==> src/rtl/mat_stream_reader.sv <==
// rtl/mat_stream_reader.sv - streams one ROWS x COLS matrix from a 1-cycle-latency memory
// Reads are credit-gated so the 2-entry output buffer never overflows under backpressure.
module mat_stream_reader #(
   parameter int W    = 16,
   parameter int ROWS = 8,
   parameter int COLS = 8,
   parameter int AW   = (ROWS * COLS > 1) ? $clog2(ROWS * COLS) : 1
) (
   input  logic          clk,
   input  logic          rst,
   input  logic          start,
   input  logic          transpose,
   output logic          busy,
   output logic          done,
   output logic          mem_en,
   output logic [AW-1:0] mem_addr,
   input  logic [W-1:0]  mem_rdata,
   output logic [W-1:0]  m_data,
   output logic          m_valid,
   input  logic          m_ready,
   output logic          m_row_last,
   output logic          m_last
);
   localparam int N  = ROWS * COLS;
   localparam int RW = (ROWS > 1) ? $clog2(ROWS) : 1;
   localparam int CW = (COLS > 1) ? $clog2(COLS) : 1;

   typedef enum logic [1:0] {S_IDLE, S_RUN, S_DRAIN, S_DONE} state_t;

   state_t        state_q, state_d;
   logic          tr_q, tr_d;
   logic [RW-1:0] r_q, r_d;
   logic [CW-1:0] c_q, c_d;
   logic [AW-1:0] cnt_q, cnt_d;
   logic          infl_q, infl_d;
   logic          infl_rl_q, infl_rl_d;
   logic          infl_last_q, infl_last_d;
   logic [1:0]    occ_q, occ_d;
   logic [W-1:0]  d0_q, d0_d, d1_q, d1_d;
   logic          rl0_q, rl0_d, rl1_q, rl1_d;
   logic          l0_q, l0_d, l1_q, l1_d;

   logic          pop, push, issue, row_end, final_rd;
   logic [2:0]    credit_use;
   logic [AW-1:0] addr;

   assign m_valid    = (occ_q != 2'd0);
   assign m_data     = d0_q;
   assign m_row_last = rl0_q;
   assign m_last     = l0_q;
   assign busy       = (state_q != S_IDLE);
   assign done       = (state_q == S_DONE);
   assign mem_en     = issue;
   assign mem_addr   = issue ? addr : '0;

   always_comb begin
      pop        = m_valid & m_ready;
      push       = infl_q;
      credit_use = 3'(occ_q) + 3'(infl_q) - 3'(pop);
      row_end    = tr_q ? (r_q == RW'(ROWS - 1)) : (c_q == CW'(COLS - 1));
      final_rd   = (cnt_q == AW'(N - 1));
      issue      = (state_q == S_RUN) && (credit_use < 3'd2);
      addr       = AW'(r_q) * AW'(COLS) + AW'(c_q);

      infl_d      = issue;
      infl_rl_d   = row_end;
      infl_last_d = final_rd;

      // Head is slot 0; a push lands in the head only when the head is free after this cycle's pop.
      occ_d = occ_q + 2'(push) - 2'(pop);
      d0_d  = d0_q;
      d1_d  = d1_q;
      rl0_d = rl0_q;
      rl1_d = rl1_q;
      l0_d  = l0_q;
      l1_d  = l1_q;
      if (pop) begin
         d0_d  = d1_q;
         rl0_d = rl1_q;
         l0_d  = l1_q;
      end
      if (push) begin
         if (occ_q == 2'd0 || (occ_q == 2'd1 && pop)) begin
            d0_d  = mem_rdata;
            rl0_d = infl_rl_q;
            l0_d  = infl_last_q;
         end else begin
            d1_d  = mem_rdata;
            rl1_d = infl_rl_q;
            l1_d  = infl_last_q;
         end
      end

      state_d = state_q;
      tr_d    = tr_q;
      r_d     = r_q;
      c_d     = c_q;
      cnt_d   = cnt_q;
      case (state_q)
         S_IDLE: begin
            if (start) begin
               state_d = S_RUN;
               tr_d    = transpose;
               r_d     = '0;
               c_d     = '0;
               cnt_d   = '0;
            end
         end
         S_RUN: begin
            if (issue) begin
               if (final_rd) begin
                  state_d = S_DRAIN;
               end else begin
                  cnt_d = cnt_q + AW'(1);
                  if (!tr_q) begin
                     if (row_end) begin
                        c_d = '0;
                        r_d = r_q + RW'(1);
                     end else begin
                        c_d = c_q + CW'(1);
                     end
                  end else begin
                     if (row_end) begin
                        r_d = '0;
                        c_d = c_q + CW'(1);
                     end else begin
                        r_d = r_q + RW'(1);
                     end
                  end
               end
            end
         end
         // Looking at next occupancy lets done follow the final handshake by one cycle.
         S_DRAIN: if (occ_d == 2'd0) state_d = S_DONE;
         S_DONE:  state_d = S_IDLE;
         default: state_d = S_IDLE;
      endcase
   end

   always_ff @(posedge clk or posedge rst) begin
      if (rst) begin
         state_q     <= S_IDLE;
         tr_q        <= 1'b0;
         r_q         <= '0;
         c_q         <= '0;
         cnt_q       <= '0;
         infl_q      <= 1'b0;
         infl_rl_q   <= 1'b0;
         infl_last_q <= 1'b0;
         occ_q       <= 2'd0;
         d0_q        <= '0;
         d1_q        <= '0;
         rl0_q       <= 1'b0;
         rl1_q       <= 1'b0;
         l0_q        <= 1'b0;
         l1_q        <= 1'b0;
      end else begin
         state_q     <= state_d;
         tr_q        <= tr_d;
         r_q         <= r_d;
         c_q         <= c_d;
         cnt_q       <= cnt_d;
         infl_q      <= infl_d;
         infl_rl_q   <= infl_rl_d;
         infl_last_q <= infl_last_d;
         occ_q       <= occ_d;
         d0_q        <= d0_d;
         d1_q        <= d1_d;
         rl0_q       <= rl0_d;
         rl1_q       <= rl1_d;
         l0_q        <= l0_d;
         l1_q        <= l1_d;
      end
   end
endmodule

==> config.mk <==
export PLATFORM = asap7
export DESIGN_NAME = mat_stream_reader
export DESIGN_NICKNAME = d
export VERILOG_FILES = /design/src/rtl/mat_stream_reader.sv
export SDC_FILE = /design/constraint.sdc
export NUM_CORES = 1
export LEC_CHECK = 0
export BUFFER_PORTS_ARGS = -buffer_cell BUFx4_ASAP7_75t_R
export CAP_MARGIN = 5
export CELL_PAD_IN_SITES_DETAIL_PLACEMENT = 0
export CELL_PAD_IN_SITES_GLOBAL_PLACEMENT = 1
export CORE_ASPECT_RATIO = 1.5
export CORE_MARGIN = 0.5
export CORE_UTILIZATION = 29
export CORNER = BC
export CTS_CLUSTER_DIAMETER = 20
export CTS_CLUSTER_SIZE = 16
export DETAILED_ROUTE_END_ITERATION = 10
export PLACE_DENSITY = 0.67
export SYNTH_ARGS = -nofsm -noshare
export SYNTH_HDL_FRONTEND = slang
export SYNTH_SLANG_ARGS = --single-unit
==> constraint.sdc <==
# times in ps, capacitances in fF
create_clock -name clk -period 301 [get_ports clk]
set_input_delay 45.15 -clock clk [delete_from_list [all_inputs] [get_ports clk]]
set_output_delay 45.15 -clock clk [all_outputs]
set_load 1 [all_outputs]
After elaboration in Yosys (flattened, before gate mapping)

Index checks and enable logic that the tools add are counted.

$add $sub $neg: 8
Multipliers: 0
Divide/modulo/power cells: 0
Order comparisons: 1
Equality and inequality tests: 14
Shift operators: 0
Muxes and demuxes: 33
Bitwise operators: 2
Reductions and logical operators: 15

Operator list:

| operator              | number |
|---|---|
| $mux W16              | 3 |
| $mux W3               | 11 |
| $mux W6               | 4 |
| $pmux W3 S2           | 2 |
| $pmux W6 S2           | 1 |
| $ne A2 B2 Y1 const B  | 5 |
| $reduce_and A5 Y1     | 2 |
| $mux W2               | 4 |
| $pmux W2 S4           | 1 |
| $reduce_and A4 Y1     | 2 |
| $mux W1               | 7 |
| $add A3 B1 Y3 const B | 2 |
| $add A6 B1 Y6 const B | 1 |
| $add A6 B3 Y6         | 1 |
| $eq A3 B3 Y1 const B  | 2 |
| $eq A6 B6 Y1 const B  | 1 |
| $logic_not A2 Y1      | 3 |
| $ne A3 B3 Y1 const B  | 2 |
| $reduce_bool A2 Y1    | 3 |
| $eq A2 B1 Y1 const B  | 2 |
| $eq A2 B2 Y1 const B  | 2 |
| $reduce_and A2 Y1     | 2 |
| $add A2 B1 Y3         | 1 |
| $lt A3 B2 Y1 const B  | 1 |
| other kinds (7)       | 8 |

Bits in registers: 56
Latch bits: 0
RAM bits: 0
Bits in read-only memories: 0
Output and inout port bits: 28
Word-level logic and storage cells: 88
Memories: 0

Longest topological paths before layout

Gate-level depths: netlist of the first run.

Word-level depth: 7
Depth in mapped cells: 7
Mapped depth without buffers: 5

Least setup slack after synthesis of the first run

Ideal clock, no wire load.

Path kind: register to register
Start point: register occ_q[0]
End point: register d1_q[10]
Library setup time: 14.7 ps
Arrival time: 182.6 ps
Data required time: 286.3 ps
Slack: 103.7 ps
Cell stages (with the launch flop): 7
Period minus slack after synthesis: 197.3 ps
Cell sequence: DFFASRHQNx1 NOR2x1 OR2x2 BUFx3 NAND2x1 BUFx2 OA21x2

Word-level cells in the longest chain between the ends: 6

Ends and longest elaborated chain:

| what                          | RTL line | RTL |
|---|---|---|
| from (decl)                   | 38       | `logic [1:0] occ_q, occ_d;` |
| from (signal assigned)        | 150      | `occ_q <= 2'd0;` |
| from (signal assigned)        | 166      | `occ_q <= occ_d;` |
| $reduce_bool A2 Y1            | 47       | `assign m_valid = (occ_q != 2'd0);` |
| $and A1 B1 Y1                 | 57       | `pop = m_valid & m_ready;` |
| $logic_and A1 B1 Y1           | 83       | `if (occ_q == 2'd0 \|\| (occ_q == 2'd1 && pop)) begin` |
| $logic_or A1 B1 Y1 *          | 83       |  |
| $not A1 Y1 (no line) *        | -        |  |
| $reduce_and A2 Y1 (no line) * | -        |  |
| to (signal assigned)          | 152      | `d1_q <= '0;` |
| to (signal assigned)          | 168      | `d1_q <= d1_d;` |
| to (decl)                     | 39       | `logic [W-1:0] d0_q, d0_d, d1_q, d1_d;` |

Mark *: on every way between the ends. The rest lies on a longest branch, timed or not.
A chain may end at the register's enable or synchronous reset.

Final worst setup path of the first run

Start point: register infl_q
End point: output port mem_en

Word-level cells in the longest chain between the ends: 4

Ends and longest elaborated chain:

| what                   | RTL line | RTL |
|---|---|---|
| from (decl)            | 35       | `logic infl_q, infl_d;` |
| from (signal assigned) | 163      | `infl_q <= infl_d;` |
| $add A2 B1 Y3          | 59       | `credit_use = 3'(occ_q) + 3'(infl_q) - 3'(pop);` |
| $sub A3 B1 Y3          | 59       |  |
| $lt A3 B2 Y1           | 62       | `issue = (state_q == S_RUN) && (credit_use < 3'd2);` |
| $logic_and A1 B1 Y1    | 62       |  |
| to (decl)              | 15       | `output logic mem_en,` |

Every way passes these cells.

==> results of run 1 <==
## synthesized netlist by cell type, drive strengths merged
master,number
AO21,69
DFFASRHQN,56
INV,55
OA21,21
OA211,20
BUF,19
NOR2,13
AND3,10
NAND2,9
OR3,8
OAI21,5
OR2,5
AND2,4
AOI21,4
AO32,3
OR4,3
AND4,2
AO31,1
AOI22,1
NOR3,1
OA221,1
OR5,1
TIEHI,1
## layout make-up
class | count | area (um2)
Clock buffer | 6 | 0.685
Clock inverter | 2 | 0.175
Fill cell | 756 | 93.6
Inverter | 55 | 2.41
Multi-Input combinational cell | 181 | 17.8
Sequential cell | 56 | 21.2
Tap cell | 110 | 3.21
Tie cell | 56 | 2.45
Timing Repair Buffer | 51 | 5.16
## routing by layer
| layer | part of all wire | vias to the layer above | wire length, um |
|---|---|---|---|
| M1 | - | 1179 | - |
| M2 | 0.38 | 1784 | 336 |
| M3 | 0.55 | 98 | 485 |
| M4 | 0.049 | 26 | 43 |
| M5 | 0.021 | 0 | 19 |
| M6 | 0 | 0 | 0 |
| M7 | 0 | - | 0 |
## where the power goes
part / internal (mW) / leakage (nW) / switching (mW) / total [mW]
Sequential: 0.486 / 6.62 / 0.0831 / 0.569
Combinational: 0.524 / 16.3 / 0.434 / 0.959
Clock: 0.0596 / 0.663 / 0.0935 / 0.153
Total: 1.07 / 23.6 / 0.611 / 1.68
## logic make-up after synthesis
kind of cell / synth area share
AOI/OAI and AO/OA: 0.291
buffers and inverters: 0.0946
DFF: 0.492
other: 0.00101
and+or+nand+nor: 0.122
## registers in the layout, indices dropped and copies added (netlist names)
name	flops
rl1_q	1
infl_rl_q	1
tr_q	1
d1_q	16
r_q	3
m_last	1
m_row_last	1
occ_q	2
l1_q	1
state_q	2
c_q	3
m_data	16
infl_q	1
infl_last_q	1
cnt_q	6
## final timing paths
| path | start | endpoint |
|---|---|---|
| hold reg to reg | cnt_q[5]$_DFFE_PP0P_ | cnt_q[5]$_DFFE_PP0P_ |
| setup / recovery | infl_q$_DFF_PP0_ | mem_en |
| max in group asynchronous | rst | m_data[14]$_DFF_PP0_ |
| hold / removal | mem_rdata[11] | m_data[11]$_DFF_PP0_ |
| setup reg to reg | occ_q[0]$_DFF_PP0_ | d1_q[14]$_DFFE_PP0P_ |
| min in group asynchronous | rst | r_q[0]$_DFFE_PP0P_ |
## metrics by stage
step | total power [mW] | std cells | utilization
2_1_floorplan | 1.36 | 367 | -
3_3_place_gp | 1.53 | 509 | 0.356
3_5_place_dp | 1.54 | 509 | 0.356
4_1_cts | 1.69 | 517 | 0.362
5_1_grt | 1.75 | 517 | 0.362
6_report | 1.68 | 517 | 0.362
==> results.toml, run 1 <==
[placement]
routabilityCongestion = 0.500
dp_hpwl_um = 617
dpl_cell_area_um2 = 52.3
preCtsSetupSlack_ps = 54.6
portBuffers = 48

[critical_path]
crit_required_ps = 256
worstSetupPathType = "reg -> out"
path_max_fanout = 13
end_kind = "output pin"
crit_cells = 5
cp_top_family = "compound AO/OA/AOI/OAI gates"
reg2reg_slack_ps = 75
slowest_delay_ps = 63
cp-start-kind = "register"
worstPathCellList = "OA21x2 -> AO21x1 -> NAND2x1 -> INVx1 -> BUFx4"
r2r_cells = 4
worst-path-buf-inv = 2
slowest_stage = "DFFASRHQNx1"
cp.arrival_ps = 243

[flow_run]
drv_cap = 0

[route]
vias = 3087
detail_route.iter0.violations = 48
drc_errors = 0
dr.pass1.iters = 4
viasPerCell = 5.97
wl_per_cell_um = 1.71
ant_nets = 0
wl_um = 884

[global_route]
grt_max_degree = 57
use_m4 = 0.0148
use_m2 = 0.139
grt_use_m3 = 0.142
grt_pass1_wl_um = 1450
top_usage_layer = "M3"
grt.overflow.total = 0
track_usage = 0.0645
grt_pass1_vias = 2956

[floorplan]
core-area_um2 = 147
dieHeight_um = 15.9
start_util = 0.294
rows = 55
die_w_um = 11.0
top_level_ports = 49
dieArea_um2 = 175

[synth]
syn_area_per_cell_um2 = 0.138
synth_top_area_frac = 0.492
ys_ff_latch = 56
synth_area_um2 = 43.2
synth_cells = 312
yosysWarnings = 1
synth_area_leaders = "DFFASRHQNx1 49%, AO21x1 13%, INVx1 5.6%"
yosys.area.top_type = "DFFASRHQNx1"
yosysUniqueCellTypes = 30
synth_seq_area_share = 0.492

[sta]
max-slew-margin-rel = 0.570
fin_skew_ps = 2.77
tightest_slew_ps = 138
setup_ws_ps = 12.6
post-route-min-period_ps = 288
rsz0062_at_grt = "false"
hold_viol = 0
setup_viol = 0
finalSetupTns_ps = 0
finalMaxSlewViolations = 0
clock.fmax_ghz = 3.47
period_share = 0.958
fin_hold_ws_ps = 14.6

[worst_hold_path]
min_path_type = "in -> reg"
hold_depth = 2

[finish]
drive_gt1_frac = 0.285
layout_commonest_cell = "AO21x1"
area_delta_synth_final_pct = 23.1
layout_common_cells = "66 x AO21x1, 56 x DFFASRHQNx1, 56 x TIEHIx1"
fin_area_um2 = 53.1
n_antenna_cell = 0
fin_nets = 427

[cts]
cts.sinks = 56
clkTransAtPathRegs_ps = 25
htreeDepth = 2
cts_resized = 0
post-cts-setup-buffers = 0
cts_buffer_depth = 2
postCtsHoldBufs = 0
root_buffer = "BUFx4"
tritoncts = "done"
numCtsBuffers = 5
clkLatencyLatePin_ps = 44

[power]
power.leakage_nw = 23.6
vdd_drop_max_mv = 6.89
power.density_mw_per_mm2 = 31600

[run_status]
outcome = "finished clean"
Power figures use the tool's default switching activity.
==> inputs of run 2 (changes only) <==
==> constraint.sdc (replaced) <==
# times in ps, capacitances in fF
create_clock -name clk -period 330 [get_ports clk]
set_input_delay 49.5 -clock clk [delete_from_list [all_inputs] [get_ports clk]]
set_output_delay 49.5 -clock clk [all_outputs]
set_load 1 [all_outputs]
==> results.toml, run 2 (synthesis results as in run 1) <==
[run_status]
outcome = "finished clean"

[finish]
layout_commonest_cell = "AO21x1"
multiInputGateArea_um2 = 17.8
fin_nets = 427
fin_area_um2 = 53.1
area_delta_synth_final_pct = 23.0
n_antenna_cell = 0
final_cell_count_no_fill = 517
fill_cells = 718
drive_gt1_frac = 0.285
final_util = 0.362
layout_common_cells = "66 x AO21x1, 56 x DFFASRHQNx1, 56 x TIEHIx1"
register_area_um2 = 21.2

[sta]
clock.fmax_ghz = 3.62
tightest_slew_ps = 145
finalSetupTns_ps = 0
setup_viol = 0
post-route-min-period_ps = 277
hold_viol = 0
finalMaxSlewViolations = 0
period_share = 0.838
fin_hold_ws_ps = 20.8
fin_skew_ps = 2.86
max-slew-margin-rel = 0.545
rsz0062_at_grt = "false"

[power]
power_switching_mw = 0.553
p_int_mw = 0.978
p_seq_frac = 0.340
vdd_drop_max_mv = 5.45
clock_power_share = 0.090
p_comb_frac = 0.570
switching_share = 0.361
power.density_mw_per_mm2 = 28800
power.leakage_nw = 23.5

[critical_path]
reg2reg_from = "infl_q$_DFF_PP0_"
worstPathCellList = "OA21x2 -> AO21x1 -> BUFx3 -> AND3x1 -> BUFx4"
crit_required_ps = 281
crit_cells = 5
slowest_stage = "DFFASRHQNx1"
end_kind = "output pin"
cp-endpoint = "mem_addr[4]"
slowest_delay_ps = 63
reg2reg_slack_ps = 94
path_max_fanout = 7
crit_start = "infl_q$_DFF_PP0_"
worstSetupPathType = "reg -> out"
r2r_cells = 3
worst-path-buf-inv = 2
cp_top_family = "flip-flops"
cp-start-kind = "register"
cp.arrival_ps = 227
worst_r2r_endpoint = "d1_q[10]$_DFFE_PP0P_"

[route]
wl_per_cell_um = 1.66
detail_route.iter0.violations = 31
ant_nets = 0
vias = 3093
dr.pass1.iters = 2
drc_errors = 0
viasPerCell = 5.98
wl_um = 859

[global_route]
top_usage_layer = "M3"
grt_max_degree = 57
track_usage = 0.0632
grt_pass1_wl_um = 1420
use_m2 = 0.129
grt_use_m3 = 0.144
use_m4 = 0.0160
grt.overflow.total = 0
grt_pass1_vias = 3024

[cts]
htreeDepth = 2
tritoncts = "done"
postCtsHoldBufs = 0
root_buffer = "BUFx4"
post-cts-setup-buffers = 0
clkLatencyLatePin_ps = 44
cts_buffer_depth = 2
cts.sinks = 56
numCtsBuffers = 5
clkTransAtPathRegs_ps = 23
cts_resized = 0

[flow_run]
drv_cap = 0

[floorplan]
dieArea_um2 = 175
rows = 55
die_w_um = 11.0
dieHeight_um = 15.9
core-area_um2 = 147
start_util = 0.294
top_level_ports = 49

[placement]
routabilityCongestion = 0.498
dp_hpwl_um = 591
portBuffers = 48
dpl_cell_area_um2 = 52.3
dp.cells = 509

[worst_hold_path]
min_path_type = "in -> reg"
[run 2: cell count changes in the layout (fill, tap and decap cells not counted)]
cell and change:
BUFx2 +1, INVx4 -1
[run 2: worst min path at each step]
stage | start | endpoint | slack, ps | depth (start not counted)
after floorplan | cnt_q[5]$_DFFE_PP0P_ | cnt_q[5]$_DFFE_PP0P_ | 37 | 1
after global placement | cnt_q[5]$_DFFE_PP0P_ | cnt_q[5]$_DFFE_PP0P_ | 40 | 1
after detailed placement | cnt_q[5]$_DFFE_PP0P_ | cnt_q[5]$_DFFE_PP0P_ | 40 | 1
after CTS | mem_rdata[11] | m_data[11]$_DFF_PP0_ | 20 | 2
after global routing | mem_rdata[14] | m_data[14]$_DFF_PP0_ | 19 | 2
final | mem_rdata[11] | m_data[11]$_DFF_PP0_ | 21 | 2
[run 2: power groups by stage]
stage                     clock, mW  combinational [mW]  sequential [mW]
final                         0.138               0.872            0.520
after global routing          0.148               0.918            0.527
after CTS                     0.142               0.879            0.520
after detailed placement          0               0.877            0.529
after global placement            0               0.868            0.528
after floorplan                   0               0.731            0.510
[run 2: layout make-up]
cell class / count / share of cell area
clock buffers: 7 / 0.0143
repair buffers: 51 / 0.0972
clock inverters: 1 / 0.00165
inverters: 55 / 0.0453
flip-flops and latches: 56 / 0.400
multi-input cells: 181 / 0.335
tie cells: 56 / 0.0461
well taps: 110 / 0.0604
[run 2: routing by layer]
| layer | part of all wire | wire [um] | vias up |
|---|---|---|---|
| M3 | 0.54 | 465 | 157 |
| M7 | 0 | 0 | - |
| M1 | - | - | 1179 |
| M5 | 0.020 | 17 | 0 |
| M2 | 0.37 | 317 | 1733 |
| M6 | 0 | 0 | 0 |
| M4 | 0.069 | 59 | 24 |
[run 2: through the flow]
stage,total power [mW],setup slack (ps)
2_1_floorplan,1.24,133
3_3_place_gp,1.40,83.1
3_5_place_dp,1.41,77.0
4_1_cts,1.54,52.4
5_1_grt,1.59,44.5
6_report,1.53,53.5
